File: src/rtl/ota_bitstream_decimator.sv
// Counts synchronised comparator ones over a 2^CNT_W sample window and reports the level.
// Optional 3-tap majority glitch filter: define OTA_DECIM_GLITCH_FILTER_EN.
module ota_bitstream_decimator #(
    parameter int unsigned CNT_W  = 8,
    parameter int unsigned SETTLE = 4
) (
    input  logic             clk,
    input  logic             rst,
    input  logic             cmp_in,
    input  logic             start,
    input  logic             continuous,
    input  logic             abort,
    output logic [CNT_W-1:0] result,
    output logic             sat,
    output logic             valid,
    output logic             busy
);

    localparam int unsigned SW = (SETTLE > 1) ? $clog2(SETTLE) : 1;
    localparam logic [SW-1:0] SettleLast = SW'((SETTLE == 0) ? 0 : SETTLE - 1);

    localparam logic [1:0] StIdle   = 2'd0;
    localparam logic [1:0] StSettle = 2'd1;
    localparam logic [1:0] StAccum  = 2'd2;
    localparam logic [1:0] StDone   = 2'd3;

    logic [1:0]       state_q, state_d;
    logic             cmp_meta_q, cmp_s_q;
    logic             cmp_cnt;
    logic [SW-1:0]    settle_cnt_q, settle_cnt_d;
    logic [CNT_W-1:0] win_cnt_q, win_cnt_d;
    logic [CNT_W:0]   acc_q, acc_d;
    logic [CNT_W-1:0] result_q;
    logic             sat_q, valid_q;
    logic             commit;

    always_ff @(posedge clk) begin
        if (rst) begin
            cmp_meta_q <= 1'b0;
            cmp_s_q    <= 1'b0;
        end else begin
            cmp_meta_q <= cmp_in;
            cmp_s_q    <= cmp_meta_q;
        end
    end

`ifdef OTA_DECIM_GLITCH_FILTER_EN
    logic [2:0] taps_q;

    always_ff @(posedge clk) begin
        if (rst) begin
            taps_q <= '0;
        end else begin
            taps_q <= {taps_q[1:0], cmp_s_q};
        end
    end

    assign cmp_cnt = (taps_q[0] & taps_q[1]) | (taps_q[1] & taps_q[2]) | (taps_q[0] & taps_q[2]);
`else
    assign cmp_cnt = cmp_s_q;
`endif

    always_comb begin
        state_d      = state_q;
        settle_cnt_d = settle_cnt_q;
        win_cnt_d    = win_cnt_q;
        acc_d        = acc_q;
        commit       = 1'b0;
        unique case (state_q)
            StIdle: begin
                if (start) begin
                    settle_cnt_d = '0;
                    win_cnt_d    = '0;
                    acc_d        = '0;
                    state_d      = (SETTLE == 0) ? StAccum : StSettle;
                end
            end
            StSettle: begin
                if (abort) begin
                    state_d = StIdle;
                end else if (settle_cnt_q == SettleLast) begin
                    state_d = StAccum;
                end else begin
                    settle_cnt_d = settle_cnt_q + SW'(1);
                end
            end
            StAccum: begin
                if (abort) begin
                    state_d = StIdle;
                end else begin
                    acc_d     = acc_q + {{CNT_W{1'b0}}, cmp_cnt};
                    win_cnt_d = win_cnt_q + CNT_W'(1);
                    if (win_cnt_q == {CNT_W{1'b1}}) begin
                        state_d = StDone;
                    end
                end
            end
            StDone: begin
                // The result commits even when aborted here; abort only blocks the re-arm.
                commit = 1'b1;
                if (continuous && !abort) begin
                    state_d   = StAccum;
                    acc_d     = '0;
                    win_cnt_d = '0;
                end else begin
                    state_d = StIdle;
                end
            end
            default: state_d = StIdle;
        endcase
    end

    always_ff @(posedge clk) begin
        if (rst) begin
            state_q      <= StIdle;
            settle_cnt_q <= '0;
            win_cnt_q    <= '0;
            acc_q        <= '0;
            result_q     <= '0;
            sat_q        <= 1'b0;
            valid_q      <= 1'b0;
        end else begin
            state_q      <= state_d;
            settle_cnt_q <= settle_cnt_d;
            win_cnt_q    <= win_cnt_d;
            acc_q        <= acc_d;
            valid_q      <= commit;
            if (commit) begin
                // acc top bit set means every sample was one: clip to all-ones.
                result_q <= acc_q[CNT_W] ? {CNT_W{1'b1}} : acc_q[CNT_W-1:0];
                sat_q    <= acc_q[CNT_W];
            end
        end
    end

    assign result = result_q;
    assign sat    = sat_q;
    assign valid  = valid_q;
    assign busy   = (state_q != StIdle);

endmodule

File: config.mk
export PLATFORM = asap7
export DESIGN_NAME = ota_bitstream_decimator
export DESIGN_NICKNAME = d
export VERILOG_FILES = /design/src/rtl/ota_bitstream_decimator.sv
export SDC_FILE = /design/constraint.sdc
export NUM_CORES = 1
export LEC_CHECK = 0
export ABC_AREA = 1
export BUFFER_PORTS_ARGS = -buffer_cell BUFx2_ASAP7_75t_R
export CAP_MARGIN = 20
export CORE_UTILIZATION = 66
export CORNER = TC
export CTS_BUF_LIST = BUFx8_ASAP7_75t_R
export DETAILED_ROUTE_END_ITERATION = 10
export HOLD_SLACK_MARGIN = 10.0
export PLACE_DENSITY = 0.86
export REMOVE_ABC_BUFFERS = 1
export SYNTH_ARGS = -nofsm -noshare
export SYNTH_HDL_FRONTEND = slang
export SYNTH_SLANG_ARGS = --single-unit
File: constraint.sdc
# times in ps, capacitances in fF
create_clock -name clk -period 625 [get_ports clk]
set_input_delay 93.75 -clock clk [delete_from_list [all_inputs] [get_ports clk]]
set_output_delay 93.75 -clock clk [all_outputs]
set_load 5 [all_outputs]
-- Word level (Yosys, flattened, before mapping)
Index checks and enable logic that the tools add are counted.
- mux-type cells: 21
- equality and inequality tests: 12
- reduce and logical (&&, ||, !) cells: 9
- add/subtract/negate cells: 3
- operator list (operator ; count):
    2-to-1 mux 8 bit ; 4
    2-to-1 mux 9 bit ; 3
    case mux 9 bit (3 select lines) ; 1
    case mux 8 bit (3 select lines) ; 1
    2-to-1 mux 2 bit ; 9
    inequality test 2 bit, second input constant ; 5
    adder 9 x 1 -> 9 bit ; 1
    adder 8 x 1 -> 8 bit, second input constant ; 1
    equality test 8 bit, second input constant ; 1
    case mux 2 bit (4 select lines) ; 1
    AND reduction 4 bit ; 2
    equality test 2 bit, second input constant ; 3
    inequality test 3 bit, second input constant ; 2
    case mux 2 bit (2 select lines) ; 1
    nonzero test 2 bit ; 2
    AND reduction 3 bit ; 1
    nonzero test 3 bit ; 1
    adder 2 x 1 -> 2 bit, second input constant ; 1
    equality test 2 x 1 -> 1 bit, second input constant ; 1
    logical NOT 2 bit ; 1
    logical AND 1 bit ; 1
    logical NOT 1 bit ; 1
    2-to-1 mux 1 bit ; 1
- bits in registers: 33
- word-level logic and storage cells: 54

-- Longest topological paths before layout
Gate-level depths: netlist of the first run.
- depth after elaboration: 4
- mapped depth: 8
- gate-level depth less buffers: 8

-- Worst setup path after synthesis of the first run
Ideal clock, no wire load.
- kind: flip-flop to flip-flop
- start: register state_q[1]
- end: register acc_q[3]
- arrival time: 245.6 ps
- stages on the path, launching flop included: 8
- required time: 604.8 ps
- setup time: 20.2 ps
- path buffers: 1
- clock period less this slack: 265.8 ps
- path slack: 359.2 ps
- path through: DFFHQNx1 > NAND2x2 > NOR2x2 > NOR3x1 > BUFx6f > NAND2x1 > NAND2x1 > AND3x2
- cells in the longest elaborated chain, start to end: 3
- elaborated cells between the ends (all ways): 9
- ends and longest elaborated chain (item ; RTL line ; RTL):
    from (decl) ; 27 ; logic [1:0] state_q, state_d;
    from (signal assigned) ; 115 ; state_q <= StIdle;
    from (signal assigned) ; 123 ; state_q <= state_d;
    equality test 2 bit / logical NOT 2 bit (equally long branches) ; 69 ; unique case (state_q)
    inequality test 2 bit (no line) / nonzero test 3 bit (equally long branches) ; -- ;
    AND reduction 4 bit (no line) ; -- ;
    to (signal assigned) ; 118 ; acc_q <= '0;
    to (signal assigned) ; 126 ; acc_q <= acc_d;
    to (decl) ; 32 ; logic [CNT_W:0] acc_q, acc_d;
Parallel ways exist; a longest one is shown, timed or not.
A chain may end at the register's enable or synchronous reset.

-- Worst setup path after layout of the first run
- start: register state_q[1]
- end: register win_cnt_q[7]
- cells in the longest elaborated chain, start to end: 3
- elaborated cells between the ends (all ways): 9
- ends and longest elaborated chain (item ; RTL line ; RTL):
    equality test 2 bit / logical NOT 2 bit (equally long branches) ; 69 ;
    inequality test 2 bit (no line) / nonzero test 3 bit (equally long branches) ; -- ;
    AND reduction 4 bit (no line) ; -- ;
    to (signal assigned) ; 125 ; win_cnt_q <= win_cnt_d;
    to (decl) ; 31 ; logic [CNT_W-1:0] win_cnt_q, win_cnt_d;
Parallel ways exist; a longest one is shown, timed or not.

==> impl_metrics.tcl, run 1 <==
set metrics [dict create \
    setup_viol 0 \
    pre_cts_ws_ps 264.4 \
    clk_pin_slew_ps 15 \
    cts_tree "built" \
    synth_fa_ha_area_share_pct 0 \
    nets 228 \
    max_cap_viol_count 0 \
    firstDrtPassIters 2 \
    ctsHtreeMaxLevel 2 \
    final.period_utilization_pct 55.05 \
    syn_area_per_cell_um2 0.1245 \
    peakVddDrop_uv 1584 \
    min_period_ps 344.1 \
    drt_iter0_drc 29 \
    portBuffers 16 \
    power.total_w 0.0001373 \
    worstSkewPairLatency_ps 47 \
    num_rows 22 \
    gp_congestion 0.5213 \
    worstPathCellList "INVx3, NAND2x2, NOR2x2, NOR3x1, AOI21x1, AND2x2, AND2x2" \
    wl_per_cell_um 1.419 \
    dieWidth_um 8.187 \
    diodes 0 \
    slew_headroom_pct 59.94 \
    cp.arrival_ps 380 \
    powerDensity_nw_per_um2 4846 \
    vias_per_cell 6.004 \
    crit_type "register to register" \
    worst_pin_slew_ps 128.2 \
    syn2layout_area_growth_pct 12.18 \
    drive_above_1_share_pct 28.70 \
    coreArea_um2 36.57 \
    synth.ff_latch_count 33 \
    cts_buffers 5 \
    die_y_um 8.187 \
    num_vias 1603 \
    syn-instance-count 203 \
    outcome "complete, no violations" \
    crit_fanout 13 \
    drc 0 \
    track_usage_pct 7.558 \
    worst_clock_skew_ps 2.084 \
    layout_commonest_cell "INVx1" \
    synth_comb_area_leader "simple AND/OR/NAND/NOR gates" \
    start_kind "register" \
    grt_pass1_vias 1606 \
    ys_types 25 \
    worst_slack_ps 280.9 \
    crit_top_cell "AND2x2" \
    post-cts-setup-buffers 0 \
    wl_m4_um 21 \
    synthesis.area_um2 25.27 \
    die_area_um2 67.03 \
    max_freq_mhz 2906 \
    grt_pass1_wl_um 658 \
    crit_path_max_incr_delay_ps 80 \
    worstReg2RegStart "state_q[1]" \
    critPathTopFamily "simple AND/OR/NAND/NOR gates" \
    synth-compound-area-share_pct 17.31 \
    synth_seq_area_share_pct 38.08 \
    clock-root-buffer "BUFx8" \
    crit_buf_inv 1 \
    ys_warn_count 1 \
    hpwl_um 292.6 \
    wl_m3_um 197 \
    cts_resized 0 \
    grt_remaining_overflow 0 \
    finalMaxSlewViolations 0 \
    grt_start_max_net_pins 14 \
    routed_wl_um 379 \
    cp.required_ps 661 \
    critPathCaptureType "register" \
    ant_nets 0 \
    cts.sinks 33 \
    cp-startpoint "state_q[1]" \
    yosys.area_share.xor_xnor_pct 0 \
    slowest_stage "DFFHQNx1" \
    synth-simple-area-share_pct 36.12 \
    holdCritPathClass "register to register" \
    wl_m2_um 147 \
    fin_tns_setup_ps 0 \
    rsz0062_at_grt "no" \
    hold_violations 0 \
    ios 17 \
    cts_buffer_depth 2 \
    initial_utilization_pct 69.10 \
    cellLeakagePower_nw 24.47 \
    worstHoldStart "cmp_meta_q" \
    mostFrequentLayoutCells "INVx1, DFFHQNx1, NAND2x1, NOR2x1, BUFx2" \
    cts_hold_buf 0 \
]
through the flow:
step                utilization [%]  cells  cell area [µm²]  hold WS, ps
detailed placement            74.56    259            27.26        49.80
global route                  77.51    267            28.34        52.37
CTS                           77.51    267            28.34        49.78
finish                        77.51    267            28.34        49.49
global placement              74.56    259            27.26        49.46
floorplan                         -    199            24.82        47.69
cells in the mapped netlist:
library cell | instances | share of area (%)
BUFx2 | 1 | 0.29
NAND2x1 | 28 | 9.7
DFFHQNx1 | 33 | 38
AND3x2 | 6 | 2.4
BUFx6f | 2 | 1.2
AO21x1 | 4 | 1.4
NOR2x2 | 7 | 4.0
AND3x4 | 1 | 0.81
OR4x2 | 1 | 0.46
NAND2x2 | 3 | 1.7
OA21x2 | 10 | 4.0
AND2x2 | 10 | 3.5
AND3x1 | 2 | 0.69
OA211x2 | 1 | 0.46
INVx1 | 37 | 6.4
AOI21x1 | 7 | 3.2
OR3x1 | 3 | 1.0
NAND3x1 | 5 | 3.2
INVx3 | 1 | 0.29
NOR3x1 | 1 | 0.63
AO22x1 | 6 | 3.1
OAI21x1 | 8 | 3.7
BUFx3 | 1 | 0.35
NOR2x1 | 23 | 8.0
AOI211x1 | 2 | 1.4
cell families (layout without fill, tap and decap cells):
| kind of cell | after synthesis | in the layout |
|---|---|---|
| AO/OA/AOI/OAI | 38 | 38 |
| buffers and inverters | 42 | 62 |
| AND/OR/NAND/NOR | 90 | 90 |
| flip-flops | 33 | 33 |
layer usage:
metal | track usage (%) | share of wire (%) | up-vias
M6 | 0 | 0 | 0
M4 | 2.334 | 5.5 | 15
M5 | 2.706 | 3.4 | 0
M1 | - | - | 671
M7 | 0 | 0 | -
M2 | 16.42 | 39 | 856
M3 | 15.44 | 52 | 61
power by group:
group	switching (W)	leakage (nW)	total, W	internal [W]
sequential	0.00000174	7.25	0.0000663	0.0000646
clock	0.0000232	1.40	0.0000519	0.0000287
combinational	0.0000134	15.8	0.0000191	0.00000564
final cells by class:
class                           instances  area [µm²]
Tap cell                               44       1.283
Clock buffer                            5      0.8748
Timing Repair Buffer                   16       1.166
Inverter                               38       1.691
Clock inverter                          3      0.2041
Multi-Input combinational cell        128       13.50
Sequential cell                        33       9.623
Fill cell                             189       8.223
final timing paths:
path / slack (ps) / cells after the start / endpoint
max: 281 / 7 / win_cnt_q[7]
min: 49 / 1 / cmp_cnt
max reg2reg: 281 / 7 / win_cnt_q[7]
min reg2reg: 49 / 1 / cmp_cnt
flip-flops by register name, indices dropped and copies added, names as in the netlist, 2 cells and up:
name,count
settle_cnt_q,2
state_q,2
result,8
acc_q,9
win_cnt_q,8
Note: power is estimated with default switching activity, not from simulation.
==> inputs of run 2 (changes only) <==
--- a/config.mk
+++ b/config.mk
@@ -5,15 +5,15 @@
 export SDC_FILE = /design/constraint.sdc
 export NUM_CORES = 1
 export LEC_CHECK = 0
-export ABC_AREA = 1
+export ABC_AREA = 0
 export BUFFER_PORTS_ARGS = -buffer_cell BUFx2_ASAP7_75t_R
 export CAP_MARGIN = 20
-export CORE_UTILIZATION = 66
+export CORE_UTILIZATION = 55
 export CORNER = TC
 export CTS_BUF_LIST = BUFx8_ASAP7_75t_R
 export DETAILED_ROUTE_END_ITERATION = 10
 export HOLD_SLACK_MARGIN = 10.0
-export PLACE_DENSITY = 0.86
+export PLACE_DENSITY = 0.76
 export REMOVE_ABC_BUFFERS = 1
 export SYNTH_ARGS = -nofsm -noshare
 export SYNTH_HDL_FRONTEND = slang
==> constraint.sdc (replaced) <==
# times in ps, capacitances in fF
create_clock -name clk -period 310 [get_ports clk]
set_input_delay 46.5 -clock clk [delete_from_list [all_inputs] [get_ports clk]]
set_output_delay 46.5 -clock clk [all_outputs]
set_load 5 [all_outputs]
==> run 2 against run 1 <==
Net effect: routed wire length increased by 9.8%; combinational power rose to 2.6 times the previous value; fmax rose by 26%; worst hold slack got worse by 31 ps; clock power grew 97%; via count is 3.6% higher; critical path type unchanged.
==> impl_metrics.tcl, run 2 <==
set metrics [dict create \
    outcome "complete, no violations" \
    slowest_stage "DFFHQNx1" \
    cellLeakagePower_nw 23.62 \
    ys_warn_count 1 \
    min_period_ps 272.0 \
    finalNonFillerCells 251 \
    yosys.area.top_type "DFFHQNx1" \
    layout_commonest_cell "DFFHQNx1" \
    cts_tree "built" \
    cts_buffer_depth 2 \
    synthArstFlopShare_pct 0 \
    largest-register "acc_q" \
    drt_iter0_drc 44 \
    ios 17 \
    synthesis.area_um2 25.12 \
    wl_m4_um 28 \
    nets 208 \
    syn2layout_area_growth_pct 10.80 \
    ys.flop_type "DFFHQNx1" \
    rsz0062_at_grt "no" \
    wl_m2_um 161 \
    hold_violations 0 \
    portBuffers 16 \
    die_y_um 8.758 \
    finalMaxSlewViolations 0 \
    fin_tns_setup_ps 0 \
    drive_above_1_share_pct 30.05 \
    nFillCells 230 \
    critPathTopFamily "simple AND/OR/NAND/NOR gates" \
    coreArea_um2 43.39 \
    gp_congestion 0.5200 \
    num_vias 1660 \
    slew_headroom_pct 59.65 \
    ys_types 29 \
    syn-instance-count 187 \
    crit_buf_inv 0 \
    peakVddDrop_uv 2491 \
    max_freq_mhz 3676 \
    max_cap_viol_count 0 \
    worstSkewPairLatency_ps 47 \
    final.period_utilization_pct 87.75 \
    clock-root-buffer "BUFx8" \
    post-cts-setup-buffers 0 \
    num_rows 24 \
    initial_utilization_pct 57.90 \
    holdCritPathClass "input pin to register" \
    syn_area_per_cell_um2 0.1343 \
    grt_start_max_net_pins 18 \
    setup_viol 0 \
    yosysMostFrequentCell "DFFHQNx1" \
    grt_pass1_vias 1620 \
    multi_input_area_um2 13.03 \
    ctsHtreeMaxLevel 2 \
    wl_m3_um 211 \
    wl_per_cell_um 1.657 \
    die_area_um2 76.70 \
    register_area_um2 9.623 \
    synthTopCellsByCount "DFFHQNx1, INVx1, AND3x1" \
    clk_pin_slew_ps 15 \
    cts.sinks 33 \
    synth.ff_latch_count 33 \
    cts_resized 0 \
    ant_nets 0 \
    drc 0 \
    cp.arrival_ps 307 \
    mostFrequentLayoutCells "DFFHQNx1, INVx1, AND3x1, BUFx2, OR3x1" \
    crit_path_max_incr_delay_ps 78 \
    crit_type "register to register" \
    cts_buffers 5 \
    powerDensity_nw_per_um2 10440 \
    synth_seq_area_share_pct 38.31 \
    cts_hold_buf 0 \
    hpwl_um 309 \
    dieWidth_um 8.758 \
    routed_wl_um 416 \
    grt_remaining_overflow 0 \
    firstDrtPassIters 3 \
    grt_pass1_wl_um 697 \
    cp.required_ps 345 \
    largest_register_ffs 9 \
    worst_pin_slew_ps 129.1 \
    synth_area_leaders "DFFHQNx1, AND3x1, AO31x2, AOI211x1, INVx1" \
    diodes 0 \
    critPathCaptureType "register" \
    worst_clock_skew_ps 2.262 \
    track_usage_pct 7.055 \
    vias_per_cell 6.614 \
    start_kind "register" \
    worstPathCellList "NOR2x1, AOI21x1, OR5x1, AND3x2" \
    crit_fanout 17 \
    yosysTopAreaCellShare_pct 38.31 \
    dpl.cell_count 243 \
]
-- run 2: path summary, 6_finish.rpt --
check                   from          to  slack (ps)  cells past startpoint
setup / recovery  state_q[1]    acc_q[8]          38                      4
hold / removal        cmp_in  cmp_meta_q          18                      2
setup reg to reg  state_q[1]    acc_q[8]          38                      4
hold reg to reg   cmp_meta_q     cmp_cnt          53                      1
-- run 2: per-layer routing --
layer / up-vias / GRT usage, % / part of all wire (%)
M7: - / 0 / 0
M3: 70 / 14.47 / 51
M4: 17 / 2.949 / 6.7
M2: 897 / 14.49 / 39
M6: 0 / 0 / 0
M5: 0 / 2.357 / 3.4
M1: 676 / - / -
-- run 2: worst register-to-register path, stage by stage (launching register included) --
cell and delay, ps:
DFFHQNx1 78, NOR2x1 39, AOI21x1 70, OR5x1 46, AND3x2 27
-- run 2: stage by stage --
| stage | power [W] | setup slack, ps | util, % | instance area (µm²) | hold WS, ps |
|---|---|---|---|---|---|
| finish | 0.0002906 | 37.98 | 64.15 | 27.83 | 18.04 |
| global route | 0.0002977 | 25.36 | 64.15 | 27.83 | 16.16 |
| CTS | 0.0002915 | 38.25 | 64.15 | 27.83 | 17.62 |
| detailed placement | 0.0001921 | 33.88 | 61.76 | 26.80 | 52.40 |
| global placement | 0.0001912 | 37.90 | 61.76 | 26.80 | 50.12 |
| floorplan | 0.0001804 | 29.22 | - | 23.97 | 42.00 |
-- run 2: report_power, final --
group	switching (W)	leakage (nW)	internal, W
sequential	0.00000474	7.25	0.000133
clock	0.0000454	1.32	0.0000570
combinational	0.0000326	15.1	0.0000176
total	0.0000827	23.6	0.000208
-- run 2: cell type report --
type                       instances  share of cell area, %
multi-input combinational        113                  46.83
sequential                        33                  34.57
timing repair buffer              19                  5.134
tap                               48                  5.029
inverter                          30                  4.715
clock buffer                       5                  3.143
clock inverter                     3                 0.5762
-- run 2: kinds of logic after synthesis --
logic type             synth area share [%]
AND/OR/NAND/NOR                       26.18
AO/OA/AOI/OAI                         25.71
buffers and inverters                 9.808
flip-flops                            38.31
==> inputs of run 3 (changes only) <==
--- a/config.mk
+++ b/config.mk
@@ -14,7 +14,6 @@
 export DETAILED_ROUTE_END_ITERATION = 10
 export HOLD_SLACK_MARGIN = 10.0
 export PLACE_DENSITY = 0.76
-export REMOVE_ABC_BUFFERS = 1
 export SYNTH_ARGS = -nofsm -noshare
 export SYNTH_HDL_FRONTEND = slang
 export SYNTH_SLANG_ARGS = --single-unit
==> constraint.sdc (replaced) <==
# times in ps, capacitances in fF
create_clock -name clk -period 225 [get_ports clk]
set_input_delay 33.75 -clock clk [delete_from_list [all_inputs] [get_ports clk]]
set_output_delay 33.75 -clock clk [all_outputs]
set_load 5 [all_outputs]
==> run 3 against run 2 <==
Net effect: fmax rose by 21%; worst setup slack got worse by 38 ps; the flow now finishes with violations (negative setup slack); critical endpoint is now acc_q[4]; largest cell class unchanged; sequential cell count did not move; largest power group unchanged.
==> impl_metrics.tcl, run 3 (same netlist as run 2, synthesis figures left out) <==
set metrics [dict create \
    rsz0062_at_grt "yes" \
    ios 17 \
    worstPathCellList "NOR2x1, BUFx3, AO21x2, AND5x2, OA21x2" \
    max_cap_viol_count 0 \
    postPlaceCellArea_um2 28.90 \
    peakVddDrop_uv 3993 \
    start_kind "register" \
    worst_pin_slew_ps 67.51 \
    cts_buffers 5 \
    worstSkewPairLatency_ps 47 \
    holdCritPathClass "input pin to register" \
    worst_slack_ps -0.5082 \
    diodes 0 \
    clk_pin_slew_ps 14 \
    pwr-share-seq_pct 43.0 \
    die_y_um 8.758 \
    finalHoldWorstSlack_ps 24.05 \
    setup_viol 3 \
    min_period_ps 225.5 \
    die_area_um2 76.70 \
    mostFrequentLayoutCells "DFFHQNx1, INVx1, BUFx3, AND3x1, BUFx2" \
    layout_commonest_cell "DFFHQNx1" \
    r2r_setup_slack_ps -0.5 \
    nFillCells 228 \
    gp_congestion 0.5078 \
    nets 237 \
    comb_power_share_pct 23.3 \
    ff2ff_path_depth 5 \
    min_to "cmp_meta_q" \
    syn_nets 193 \
    portBuffers 16 \
    largest-register "acc_q" \
    dpl.cell_count 265 \
    largest_register_ffs 9 \
    num_vias 1776 \
    critPathTopFamily "simple AND/OR/NAND/NOR gates" \
    num_rows 24 \
    firstDrtPassIters 2 \
    p_sw_share_pct 26.52 \
    grt_pass1_wl_um 766 \
    cp.required_ps 261 \
    grt_remaining_overflow 0 \
    finalMaxSlewViolations 0 \
    clock-root-buffer "BUFx8" \
    worst_r2r_endpoint "acc_q[4]" \
    coreArea_um2 43.39 \
    hold_violations 0 \
    crit_path_max_incr_delay_ps 62 \
    cp.arrival_ps 261 \
    failed_checks "negative setup slack" \
    initial_utilization_pct 57.90 \
    vias_per_cell 6.366 \
    final.period_utilization_pct 100.2 \
    critPathCaptureType "register" \
    finalNonFillerCells 279 \
    cts.sinks 33 \
    max_freq_mhz 4434 \
    drive_above_1_share_pct 38.53 \
    outcome "complete, but fails checks" \
    drc 0 \
    drt_iter0_drc 37 \
    wl_per_cell_um 1.602 \
    stdcell_area_um2 30.85 \
    min_path_cells 3 \
    powerDensity_nw_per_um2 14240 \
    dieWidth_um 8.758 \
    clockPowerShare_pct 33.8 \
    slew_headroom_pct 78.90 \
    worstReg2RegStart "state_q[1]" \
    cts_tree "built" \
    track_usage_pct 7.692 \
    cts_buffer_depth 2 \
    crit_fanout 5 \
    worst_clock_skew_ps 1.947 \
    routed_wl_um 447 \
    grt_pass1_vias 1751 \
    intPower_w 0.0003229 \
    ant_nets 0 \
    hpwl_um 343 \
    fin_tns_setup_ps -0.6218 \
    cellLeakagePower_nw 28.84 \
    ctsHtreeMaxLevel 2 \
    switching_power_w 0.0001165 \
    worstHoldStart "cmp_in" \
    slowest_stage "DFFHQNx1" \
    grt_start_max_net_pins 12 \
    syn2layout_area_growth_pct 22.81 \
    crit_type "register to register" \
    crit_buf_inv 1 \
]
[run 3: cell count changes in the layout (fill, tap and decap cells not counted)]
| cell | before | now |
|---|---|---|
| BUFx2 | 16 | 17 |
| BUFx3 | 3 | 23 |
| BUFx4f | 0 | 1 |
| BUFx6f | 0 | 6 |
| BUFx8 | 5 | 6 |
| INVx2 | 2 | 0 |
| NOR2x2 | 0 | 1 |
[run 3: area by class of cell]
class | instances | area, µm² | area share (%)
Clock buffer | 6 | 1.050 | 3.403
Clock inverter | 1 | 0.04374 | 0.1418
Inverter | 30 | 1.312 | 4.253
Multi-Input combinational cell | 114 | 13.18 | 42.72
Sequential cell | 33 | 9.623 | 31.19
Tap cell | 48 | 1.400 | 4.537
Timing Repair Buffer | 47 | 4.243 | 13.75
[run 3: power groups by stage]
stage / Sequential (W) / Clock (W) / Combinational (W)
floorplan: 0.000193 / 0 / 0.0000713
global placement: 0.000193 / 0 / 0.0000871
detailed placement: 0.000194 / 0 / 0.0000890
CTS: 0.000188 / 0.000150 / 0.0000977
global route: 0.000189 / 0.000155 / 0.000106
finish: 0.000189 / 0.000148 / 0.000102
[run 3: worst reg2reg max path, stage by stage, from the launching register on]
cell	delay [ps]
DFFHQNx1	62
NOR2x1	22
BUFx3	24
AO21x2	31
AND5x2	50
OA21x2	25
[run 3: metal layers]
metal,global-route usage [%],vias up,wire length (µm)
M1,-,734,-
M6,0,0,0
M2,15.45,962,166
M4,2.788,14,33
M5,2.862,0,12
M3,16.21,66,234
M7,0,-,0
[run 3: how the worst max path moves through the flow]
stage / from / end / slack [ps] / cells after the start
after floorplan: state_q[0] / acc_q[8] / 7 / 6
after global placement: state_q[1] / win_cnt_q[1] / -0.7 / 5
after detailed placement: state_q[0] / win_cnt_q[1] / -6 / 5
after CTS: state_q[1] / busy / -1 / 3
after global routing: state_q[1] / acc_q[8] / -7 / 6
final: state_q[1] / acc_q[4] / -0.5 / 5
[run 3: what timing repair did]
item                                    in CTS  in global routing
endpoints found under the hold margin        1                  0
pin swaps                                    1                  8
resized for setup                            1                  2
hold buffers                                 1                  0
endpoints found under the setup margin       4                 11
setup buffers                                3                  2
gates cloned                                 0                  1
[run 3: per-stage QoR]
step / worst slack, ps / utilization (%) / total power [W]
floorplan: 7.366 / - / 0.0002640
global route: -6.501 / 71.10 / 0.0004501
detailed placement: -6.289 / 66.60 / 0.0002825
finish: -0.5082 / 71.10 / 0.0004394
global placement: -0.7080 / 66.60 / 0.0002802
CTS: -1.269 / 70.30 / 0.0004363
